**src/rtl/ex_mem_reg.sv**
```systemverilog
// ex_mem_reg: EX/MEM pipeline register with architectural NZCV flags, stall/flush and saturating perf counters
module ex_mem_reg #(
    parameter int DATA_W = 16,
    parameter int REG_AW = 3,
    parameter int CNT_W  = 8
) (
    input  logic              clk,
    input  logic              rst_n,
    input  logic              stall,
    input  logic              flush,
    input  logic              cnt_clr,
    input  logic              ex_valid,
    input  logic [DATA_W-1:0] ex_result,
    input  logic              ex_n,
    input  logic              ex_z,
    input  logic              ex_c,
    input  logic              ex_v,
    input  logic              ex_set_flags,
    input  logic [REG_AW-1:0] ex_rd,
    input  logic              ex_reg_wr,
    input  logic              ex_mem_rd,
    input  logic              ex_mem_wr,
    input  logic [DATA_W-1:0] ex_store_data,
    output logic              mem_valid,
    output logic [DATA_W-1:0] mem_result,
    output logic [REG_AW-1:0] mem_rd,
    output logic              mem_reg_wr,
    output logic              mem_mem_rd,
    output logic              mem_mem_wr,
    output logic [DATA_W-1:0] mem_store_data,
    output logic              flag_n,
    output logic              flag_z,
    output logic              flag_c,
    output logic              flag_v,
    output logic [CNT_W-1:0]  stall_cnt,
    output logic [CNT_W-1:0]  bubble_cnt
);
    logic load;
    logic stall_inc;
    logic bubble_inc;

    assign load       = !flush && !stall;
    assign stall_inc  = stall && !flush;
    assign bubble_inc = flush || (load && !ex_valid);

    always_ff @(posedge clk) begin
        if (!rst_n) begin
            mem_valid      <= 1'b0;
            mem_result     <= '0;
            mem_rd         <= '0;
            mem_reg_wr     <= 1'b0;
            mem_mem_rd     <= 1'b0;
            mem_mem_wr     <= 1'b0;
            mem_store_data <= '0;
            {flag_n, flag_z, flag_c, flag_v} <= 4'b0000;
            stall_cnt      <= '0;
            bubble_cnt     <= '0;
        end else begin
            if (flush) begin
                mem_valid  <= 1'b0;
                mem_reg_wr <= 1'b0;
                mem_mem_rd <= 1'b0;
                mem_mem_wr <= 1'b0;
            end else if (!stall) begin
                mem_valid      <= ex_valid;
                mem_result     <= ex_result;
                mem_rd         <= ex_rd;
                mem_store_data <= ex_store_data;
                mem_reg_wr     <= ex_reg_wr & ex_valid;
                mem_mem_rd     <= ex_mem_rd & ex_valid;
                mem_mem_wr     <= ex_mem_wr & ex_valid;
                if (ex_valid && ex_set_flags)
                    {flag_n, flag_z, flag_c, flag_v} <= {ex_n, ex_z, ex_c, ex_v};
            end
            // clear wins over increment; counters stick at all-ones
            if (cnt_clr) begin
                stall_cnt  <= '0;
                bubble_cnt <= '0;
            end else begin
                if (stall_inc && stall_cnt != '1)
                    stall_cnt <= stall_cnt + 1'b1;
                if (bubble_inc && bubble_cnt != '1)
                    bubble_cnt <= bubble_cnt + 1'b1;
            end
        end
    end
endmodule
```
**config.mk**
```make
export PLATFORM = ihp-sg13g2
export DESIGN_NAME = ex_mem_reg
export DESIGN_NICKNAME = d
export VERILOG_FILES = /design/src/rtl/ex_mem_reg.sv
export SDC_FILE = /design/constraint.sdc
export NUM_CORES = 1
export LEC_CHECK = 0
export BUFFER_PORTS_ARGS = -buffer_cell sg13g2_buf_1
export CORE_MARGIN = 18
export CORE_UTILIZATION = 46
export CTS_CLUSTER_SIZE = 6
export DETAILED_ROUTE_END_ITERATION = 8
export PLACE_DENSITY_LB_ADDON = 0.2
export SLEW_MARGIN = 20
export SYNTH_ARGS = -nofsm -noshare
export SYNTH_HDL_FRONTEND = slang
export SYNTH_SLANG_ARGS = --single-unit
```
**constraint.sdc**
```tcl
create_clock -name clk -period 0.8 [get_ports clk]
set_input_delay 0 -clock clk [delete_from_list [all_inputs] [get_ports clk]]
set_output_delay 0 -clock clk [all_outputs]
set_load 0.005 [all_outputs]
```
Yosys cells after proc, flatten, opt, wreduce, memory -nomap -nowiden

Index checks and enable logic that the tools add are counted.

Bits of input ports: 49
Word-level logic and storage cells: 37
Flip-flop bits (word level): 59
Output and inout port bits: 59

Bitwise operators: 6
Reduce and logical (&&, ||, !) cells: 14
Eq/ne operators: 2
Add/sub/neg operators: 2

Operators by type and width:

| kind                                                           | count |
|---|---|
| 8-bit by 1-bit adder with 8-bit output (second input constant) | 2 |
| 8-bit != test (second input constant)                          | 2 |
| 1-bit logical AND                                              | 6 |
| 2-bit OR reduction                                             | 2 |
| 1-bit AND                                                      | 3 |
| 1-bit zero test                                                | 3 |
| 1-bit NOT                                                      | 3 |
| 3-bit AND reduction                                            | 1 |
| 2-bit AND reduction                                            | 1 |
| 1-bit logical OR                                               | 1 |

Logic depth before layout (Yosys ltp)

Gate-level depths: netlist of the first run.

Depth in word-level cells: 5
Gate-level depth with buffers: 7
Mapped depth without buffers: 4

Least setup slack after synthesis of the first run

OpenSTA, ideal clock, no wires.

Path kind: reg2reg
From: reg stall_cnt[0]
To: reg stall_cnt[5]
Library setup time: 0.122 ns
Clock period less this slack: 0.905 ns
Arrival time: 0.783 ns
Setup slack: -0.105 ns
Stages on the path, launching flop included: 5
Cells stage by stage: dfrbpq_1 nand3b_1 nor3_2 mux2_2 nor2_1

Cells in the longest elaborated chain, start to end: 2
Elaborated cells between the ends (all ways): 3
Those cells by class: add/sub (1); eq/ne (1); reduce/logical (1)

RTL lines:

| item                                                                                           | RTL line | source |
|---|---|---|
| start: declaration                                                                             | 35       | `output logic [CNT_W-1:0] stall_cnt,` |
| start signal: assignment                                                                       | 81       | `stall_cnt <= stall_cnt + 1'b1;` |
| parallel branches: the longest is 2 deep, another holds 8-bit by 1-bit adder with 8-bit output | --       |  |

Parallel ways; which one is timed is not known.
A chain may end at the register's enable or synchronous reset.

Worst setup path in the final report of the first run

Ends and elaborated chain as after synthesis.

==> flow_summary.json, run 1 <==
{
  "grt_pass1_wl_um": 17720,
  "muxShareOfSynthArea": 0.1499,
  "grt_pass1_vias": 2553,
  "end_kind": "flip-flop",
  "clk_pin_slew_worst_paths_ns": 0.03,
  "yosys_warnings": 1,
  "fin_crit_ns": 0.8853,
  "reg2reg_slack_ns": -0.09,
  "path_cells": "nand3b_1, buf_4, nor3_2, mux2_2, nor2_2",
  "holdPathStages": 4,
  "drtIter0Drc": 126,
  "cts-root-buf": "buf_4",
  "ys_top_cells_by_area": "dfrbpq_1 58%, mux2_1 15%, and2_1 7.7%",
  "die_w_um": 140.0,
  "syn2layout_area_growth_pct": 55.65,
  "avgRoutedWirePerCell_um": 22.43,
  "clockBufferDepth": 2,
  "dp_hpwl_um": 8025,
  "hold_path_class": "input pin to flip-flop",
  "r2r_cells": 5,
  "gp_congestion": 0.5160,
  "routed_wl_um": 11550,
  "hp-start": "cnt_clr",
  "numClockSinks": 59,
  "synth-seq-area-share": 0.5810,
  "syn_avg_cell_area_um2": 20.39,
  "synthSimpleGateAreaFrac": 0.1787,
  "dpl_cell_area_um2": 6454,
  "place_inst": 444,
  "fin_ws_ns": -0.08526,
  "critPathKind": "flip-flop to flip-flop",
  "max-slew-margin-rel": 0.9020,
  "r2r_start": "stall_cnt[0]$_SDFFE_PP0P_",
  "drive_above_1_share": 0.1243,
  "antenna_cells": 0,
  "die-area_um2": 19600,
  "crit_fanout": 4,
  "synth-seq-cells": 59,
  "io_buffers": 107,
  "coreArea_um2": 10580,
  "yosysUniqueCellTypes": 29,
  "fin_skew_ns": 0.002293,
  "irDropWorstVdd_mv": 15.08,
  "setup_viol": 13,
  "fin_nets": 561,
  "yosysTopAreaCell": "dfrbpq_1",
  "taps": 0,
  "grt_max_degree": 17,
  "synth_comb_area_leader": "simple AND/OR/NAND/NOR gates",
  "antenna_found_initial": 0,
  "viasPerCell": 4.825,
  "cts_made_buffers": 17,
  "drv_fanout": 1,
  "cts_tree": "done",
  "syn_area_um2": 4975,
  "io_pins": 108,
  "final_antenna_net_count": 0,
  "max_freq_ghz": 1.130,
  "finalSetupTns_ns": -0.6677,
  "violations": "max-fanout violations, negative setup slack",
  "initial_core_util": 0.4702,
  "drc": 0,
  "cpPeakStageDelay_ns": 0.22,
  "std_cell_rows": 27,
  "ys.flop_type": "dfrbpq_1",
  "r2r-end": "stall_cnt[5]$_SDFFE_PP0P_",
  "clkLatencyLatePin_ns": 0.33,
  "arrival_ns": 1.09,
  "synth_top_cell_area_share": 0.5810,
  "grt_setup_unrepaired": "true",
  "power.leakage_nw": 236.1,
  "final_cell_area_um2": 7744,
  "grt.total_usage": 0.08260,
  "tightestPinTransition_ns": 0.2458,
  "final_util": 0.7318,
  "htreeDepth": 4,
  "drv_cap": 0,
  "critPathRequiredTime_ns": 1.01,
  "dr.pass1.iters": 4,
  "dieHeight_um": 140.0,
  "synth_compound_area_frac": 0.04629,
  "crit_path_top_delay_cell": "mux2_2",
  "min_to": "stall_cnt[3]$_SDFFE_PP0P_",
  "maxSlewViolCount": 0,
  "num_vias": 2485,
  "final_cells": 515,
  "synth_cells": 244,
  "grt_overflow": 0,
  "status": "complete, but fails checks",
  "hold_violations": 0,
  "startpoint_type": "flip-flop",
  "synth_xor_area_frac": 0.005835,
  "power.density_nw_per_um2": 912.7,
  "fin_crit_sh": 1.107
}
-- placed cells by master (no fill, tap or decap), types with 7 or more instances in the layout --
cell type      count
buf_8             19
dfrbpq_2           9
and2_1            42
nor3_2             7
tiehi             59
nor2_1            14
inv_1             14
dlygate4sd3_1     45
a21oi_1           12
buf_1            140
mux2_1            40
dfrbpq_1          50
buf_2             15
-- synthesized netlist by cell type (all sizes together), types with 2 or more instances --
library cell  count
buf              13
dfrbpq           59
nand2             6
nand4             2
and2             42
nor2b             4
mux2             41
a22oi             4
inv               9
nand3             3
nor3             11
or2               2
and3              4
xnor2             2
nor2             16
a21oi            16
and4              4
-- metrics by stage --
step	setup slack, ns	total power, mW	hold slack [ns]
4_1_cts	-0.08517	7.101	0.003460
6_report	-0.08526	7.068	0.01575
3_5_place_dp	-0.1060	4.592	0.1918
5_1_grt	-0.1487	7.328	0.01217
3_3_place_gp	-0.07091	4.584	0.1880
2_1_floorplan	-0.08556	4.418	0.1229
-- worst max-delay path: cells and delay by family (launching register included) --
| kind | cells | cell delay [ns] |
|---|---|---|
| AND/OR/NAND/NOR | 3 | 0.28 |
| buffers and inverters | 1 | 0.10 |
| flip-flops | 1 | 0.18 |
| multiplexers | 1 | 0.22 |
-- flip-flops by register name, indices dropped and copies added (netlist names) --
name and cells:
mem_mem_rd 1, mem_rd 3, bubble_cnt 8, mem_mem_wr 1
flag_c 1, stall_cnt 8, flag_v 1, mem_reg_wr 1
mem_result 16, flag_z 1, flag_n 1, mem_store_data 16
mem_valid 1
-- how the worst max path moves through the flow --
stage | startpoint | end | slack [ns] | cells after the start
after floorplan | stall_cnt[0]$_SDFFE_PP0P_ | stall_cnt[5]$_SDFFE_PP0P_ | -0.09 | 4
after global placement | stall | flag_v$_SDFFE_PN0P_ | -0.07 | 5
after detailed placement | stall | flag_c$_SDFFE_PN0P_ | -0.11 | 5
after CTS | stall_cnt[0]$_SDFFE_PP0P_ | stall_cnt[2]$_SDFFE_PP0P_ | -0.09 | 6
after global routing | stall_cnt[0]$_SDFFE_PP0P_ | stall_cnt[7]$_SDFFE_PP0P_ | -0.15 | 6
final | stall_cnt[0]$_SDFFE_PP0P_ | stall_cnt[5]$_SDFFE_PP0P_ | -0.09 | 5
-- logic make-up after synthesis --
logic type                after synthesis
and+or+nand+nor                        96
DFF                                    59
muxes                                  41
AOI/OAI and AO/OA                      23
buffers and inverters                  22
xor gates and xnor gates                2
other                                   1
-- routing by layer --
layer   part of all wire  global-route usage  wire length, um  vias up
Metal5                 0                   0                0        -
Metal4             0.021                   0              240        0
Metal3              0.37              0.1083             4251       37
Metal2              0.61              0.2391             7058     1080
Metal1                 -                   -                -     1368
-- report_power, final --
group	internal, mW	total [mW]	switching [mW]
Clock	1.52	2.36	0.840
Sequential	4.11	4.14	0.0299
Combinational	0.346	0.565	0.219
Total	5.98	7.07	1.09
-- layout make-up --
type	instances	area [um^2]
clock buffer	17	391.9
timing repair buffer	204	1972
multi-input combinational	162	1969
fill	463	2838
sequential	59	2907
tie	59	428.2
clock inverter	5	27.22
inverter	9	48.99
-- what timing repair did --
action / 4_1_cts / 5_1_grt
setup buffers: 3 / 4
pin swaps: 12 / 8
endpoints found under the setup margin: 14 / 19
hold buffers: 45 / 0
endpoints found under the hold margin: 44 / 0
resized for setup: 5 / 26
(Power assumes the default switching activity.)
==> run 2, diff against run 1 <==
Settings changed: BUFFER_PORTS_ARGS -buffer_cell sg13g2_buf_1 to -buffer_cell sg13g2_buf_2, CORE_UTILIZATION 46 to 29, CTS_CLUSTER_SIZE 6 to 7.
==> run 2 against run 1 <==
The run still ends with max-fanout violations, negative setup slack unresolved. Non-clock buffer count up 5. Core utilization decreased by 25 points. Critical path depth unchanged. Final cell count rose by 2.9%. Via count fell by 2.2%. Sequential cell count stayed put. Count of clock-buffer cells in the layout grew 10. Critical endpoint unchanged. Largest power group unchanged. Highest routed layer unchanged.
==> flow_summary.json, run 2 (synthesis results as in run 1) <==
{
  "status": "complete, but fails checks",
  "violations": "max-fanout violations, negative setup slack",
  "grt_pass1_vias": 2655,
  "gp_congestion": 0.5323,
  "reg.largest.list": "mem_result x16, mem_store_data x16",
  "fin_skew_ns": 0.004405,
  "fin_crit_sh": 1.098,
  "crit_path_top_delay_cell": "mux2_2",
  "grt_overflow": 0,
  "startpoint_type": "flip-flop",
  "grt.total_usage": 0.05635,
  "max_freq_ghz": 1.138,
  "drc": 0,
  "maxSlewViolCount": 0,
  "min_to": "stall_cnt[7]$_SDFFE_PP0P_",
  "cts_tree": "done",
  "io_buffers": 107,
  "numClockSinks": 59,
  "antenna_found_initial": 0,
  "taps": 0,
  "syn2layout_area_growth_pct": 63.06,
  "hold_violations": 0,
  "clkLatencyLatePin_ns": 0.33,
  "power.leakage_nw": 600.1,
  "mostFrequentLayoutCells": "126 x buf_2, 59 x tiehi, 53 x dfrbpq_1",
  "crit_fanout": 4,
  "power.density_nw_per_um2": 905.6,
  "irDropWorstVdd_mv": 11.60,
  "cts_made_buffers": 17,
  "max-slew-margin-rel": 0.9243,
  "hold_path_class": "input pin to flip-flop",
  "viasPerCell": 4.587,
  "reg2reg_slack_ns": -0.08,
  "initial_core_util": 0.2965,
  "num_vias": 2431,
  "std_cell_rows": 34,
  "clockBufferDepth": 2,
  "tightestPinTransition_ns": 0.1898,
  "r2r_start": "stall_cnt[0]$_SDFFE_PP0P_",
  "avgRoutedWirePerCell_um": 21.37,
  "coreArea_um2": 16780,
  "io_pins": 108,
  "cpPeakStageDelay_ns": 0.22,
  "holdPathStages": 6,
  "layout_commonest_cell": "buf_2",
  "arrival_ns": 1.09,
  "die-area_um2": 27880,
  "htreeDepth": 4,
  "routed_wl_um": 11320,
  "clk_pin_slew_worst_paths_ns": 0.03,
  "grt_max_degree": 17,
  "cts-root-buf": "buf_4",
  "drive_above_1_share": 0.3302,
  "fin_nets": 566,
  "hp-start": "stall",
  "r2r-end": "stall_cnt[5]$_SDFFE_PP0P_",
  "fin_crit_ns": 0.8785,
  "r2r_cells": 5,
  "end_kind": "flip-flop",
  "drv_cap": 0,
  "grt_setup_unrepaired": "true",
  "setup_viol": 12,
  "dr.pass1.iters": 4,
  "dp_hpwl_um": 8363,
  "metal3_length_um": 4705,
  "antenna_cells": 0,
  "fin_ws_ns": -0.07847,
  "drtIter0Drc": 76,
  "path_cells": "nand3b_1, buf_4, nor3_2, mux2_2, nor2_2",
  "final_antenna_net_count": 0,
  "die_w_um": 167.0,
  "critPathKind": "flip-flop to flip-flop",
  "metal4_length_um": 58,
  "dieHeight_um": 167.0,
  "hold_ws_ns": 0.07917,
  "critPathRequiredTime_ns": 1.01,
  "grt_pass1_wl_um": 17550,
  "drv_fanout": 1,
  "metal2Wirelength_um": 6560,
  "finalSetupTns_ns": -0.4041
}
-- run 2: cell types whose count changed in the layout (fill, tap and decap cells not counted), sizes merged --
cell,previous run,this run
buf,176,190
dlygate4sd3,45,46
-- run 2: what timing repair did --
action	CTS	global route
resized for setup	10	22
endpoints found under the setup margin	11	20
pin swaps	9	17
setup buffers	5	4
hold endpoints to repair	44	0
hold buffers	46	0
cloned	0	0
-- run 2: worst max-delay path by stage --
stage,from,end,slack (ns)
after global placement,stall_cnt[0]$_SDFFE_PP0P_,stall_cnt[5]$_SDFFE_PP0P_,-0.06
after global routing,stall_cnt[0]$_SDFFE_PP0P_,stall_cnt[5]$_SDFFE_PP0P_,-0.14
after CTS,stall_cnt[0]$_SDFFE_PP0P_,stall_cnt[5]$_SDFFE_PP0P_,-0.08
after detailed placement,bubble_cnt[3]$_SDFFE_PP0P_,bubble_cnt[6]$_SDFFE_PP0P_,-0.09
final,stall_cnt[0]$_SDFFE_PP0P_,stall_cnt[5]$_SDFFE_PP0P_,-0.08
after floorplan,stall_cnt[0]$_SDFFE_PP0P_,stall_cnt[5]$_SDFFE_PP0P_,-0.09
-- run 2: critical path, delay by kind of cell (launching register included) --
family        cells  cell delay (ns)
buf+inv           1             0.09
mux               1             0.22
simple gates      3             0.27
flops             1             0.18
-- run 2: routing by layer --
metal / vias up / part of all wire / GRT usage
Metal1: 1375 / - / -
Metal4: 0 / 0.0051 / 0
Metal2: 1046 / 0.58 / 0.1476
Metal5: - / 0 / 0
Metal3: 10 / 0.42 / 0.08538
-- run 2: power breakdown --
part / internal, mW / switching, mW
Clock: 1.66 / 0.911
Sequential: 4.11 / 0.0312
Combinational: 0.412 / 0.218
Total: 6.19 / 1.16
-- run 2: through the flow --
stage / setup slack (ns) / std cells / utilization / power [mW] / cell area [um^2]
after floorplan: -0.08556 / 302 / - / 4.418 / 5398
after global placement: -0.06050 / 443 / 0.3976 / 4.647 / 6672
after detailed placement: -0.08869 / 443 / 0.3976 / 4.649 / 6672
after CTS: -0.08253 / 526 / 0.4759 / 7.433 / 7985
after global routing: -0.1421 / 530 / 0.4835 / 7.645 / 8112
final: -0.07847 / 530 / 0.4835 / 7.346 / 8112
-- run 2: cell type report --
class | instances | area, um^2
Clock inverter | 5 | 27.22
Timing Repair Buffer | 209 | 2292
Clock buffer | 27 | 464.5
Sequential cell | 59 | 2901
Inverter | 9 | 48.99
Tie cell | 59 | 428.2
Fill cell | 994 | 8667
Multi-Input combinational cell | 162 | 1950
==> run 3, diff against run 2 <==
Settings changed: RECOVER_POWER set to 25.
==> run 3 against run 2 <==
The flow still finishes with violations (max-fanout violations, negative setup slack). Non-clock buffer count did not move. Sequential power hardly changed. Highest routed layer unchanged. Register-to-register slack hardly changed. Largest power group unchanged.
==> flow_summary.json, run 3 (synthesis results as in run 1) <==
{
  "final_cell_area_um2": 8080,
  "violations": "max-fanout violations, negative setup slack",
  "tightestPinTransition_ns": 0.1898,
  "final_util": 0.4815,
  "hold_path_class": "input pin to flip-flop",
  "grt.total_usage": 0.05635,
  "reg2reg_slack_ns": -0.08,
  "taps": 0,
  "coreArea_um2": 16780,
  "clk_pin_slew_worst_paths_ns": 0.03,
  "gp_congestion": 0.5323,
  "grt_pass1_vias": 2655,
  "max_freq_ghz": 1.142,
  "power.leakage_nw": 600.6,
  "io_buffers": 107,
  "die-area_um2": 27880,
  "numClockSinks": 59,
  "irDropWorstVdd_mv": 11.51,
  "maxSlewViolCount": 0,
  "status": "complete, but fails checks",
  "antenna_cells": 0,
  "hold_ws_ns": 0.07757,
  "avgRoutedWirePerCell_um": 21.38,
  "syn2layout_area_growth_pct": 62.40,
  "drc": 0,
  "drv_fanout": 1,
  "fin_nets": 566,
  "multi_input_area_um2": 1950,
  "arrival_ns": 1.09,
  "routed_wl_um": 11330,
  "end_kind": "flip-flop",
  "htreeDepth": 4,
  "initial_core_util": 0.2965,
  "cpPeakStageDelay_ns": 0.22,
  "dp_hpwl_um": 8363,
  "num_vias": 2433,
  "antenna_found_initial": 0,
  "cts_made_buffers": 17,
  "fillCellCount": 998,
  "grt_pass1_wl_um": 17550,
  "regArea_um2": 2901,
  "startpoint_type": "flip-flop",
  "fin_skew_ns": 0.004398,
  "std_cell_rows": 34,
  "clkLatencyLatePin_ns": 0.33,
  "drv_cap": 0,
  "finalPower_mw": 7.337,
  "grt_setup_unrepaired": "true",
  "final_antenna_net_count": 0,
  "critPathRequiredTime_ns": 1.01,
  "power.density_nw_per_um2": 908.1,
  "max-slew-margin-rel": 0.9243,
  "crit_fanout": 4,
  "io_pins": 108,
  "crit_path_top_delay_cell": "mux2_2",
  "fin_crit_ns": 0.8753,
  "mostFrequentLayoutCells": "126 x buf_2, 59 x tiehi, 53 x dfrbpq_1",
  "fin_ws_ns": -0.07533,
  "drtIter0Drc": 90,
  "grt_max_degree": 17,
  "hold_violations": 0,
  "dpl_cell_area_um2": 6672,
  "layout_commonest_cell": "buf_2",
  "cts-root-buf": "buf_4",
  "final_cells": 530,
  "path_cells": "nand3b_1, buf_4, nor3_2, mux2_2, nor2_2",
  "grt_overflow": 0,
  "fin_crit_sh": 1.094,
  "place_inst": 443,
  "drive_above_1_share": 0.3264,
  "dr.pass1.iters": 4,
  "setup_viol": 12,
  "die_w_um": 167.0,
  "pre_cts_ws_ns": -0.08869,
  "viasPerCell": 4.591,
  "reg.largest.list": "mem_result x16, mem_store_data x16",
  "dieHeight_um": 167.0,
  "critPathKind": "flip-flop to flip-flop",
  "finalSetupTns_ns": -0.3934,
  "cts_tree": "done",
  "clockBufferDepth": 2
}
==> run 3: final cells by class <==
cell class	count	share of cell area
repair buffers	209	0.2796
multi-input cells	162	0.2414
clock buffers	27	0.05749
clock inverters	5	0.003369
flip-flops and latches	59	0.3591
tie cells	59	0.05300
inverters	9	0.006063
==> run 3: critical path, delay by kind of cell, from the launching register on <==
family / cells / cell delay (ns)
buffers and inverters: 1 / 0.09
AND/OR/NAND/NOR: 3 / 0.26
flip-flops: 1 / 0.18
multiplexers: 1 / 0.22
==> run 3: where the power goes <==
group	total, mW	switching (mW)	internal, mW
Sequential	4.14	0.0312	4.11
Combinational	0.622	0.217	0.404
Clock	2.57	0.910	1.66
==> run 3: per-layer routing <==
layer | up-vias | share of wire | global-route usage | routed length [um]
Metal5 | - | 0 | 0 | 0
Metal4 | 0 | 0.0051 | 0 | 58
Metal3 | 10 | 0.42 | 0.08538 | 4723
Metal2 | 1048 | 0.58 | 0.1476 | 6550
Metal1 | 1375 | - | - | -
==> run 3: final timing paths <==
kind | start | to | cells past startpoint
max reg2reg | stall_cnt[0]$_SDFFE_PP0P_ | stall_cnt[5]$_SDFFE_PP0P_ | 5
max | stall_cnt[0]$_SDFFE_PP0P_ | stall_cnt[5]$_SDFFE_PP0P_ | 5
min reg2reg | mem_valid$_SDFFE_PP0N_ | mem_valid$_SDFFE_PP0N_ | 2
min | cnt_clr | stall_cnt[5]$_SDFFE_PP0P_ | 4
==> run 3: repair_timing <==
item	in CTS	in global routing
pin swaps	9	17
hold endpoints to repair	44	0
resized for setup	10	22
setup buffers	5	4
hold buffers	46	0
setup endpoints to repair	11	20
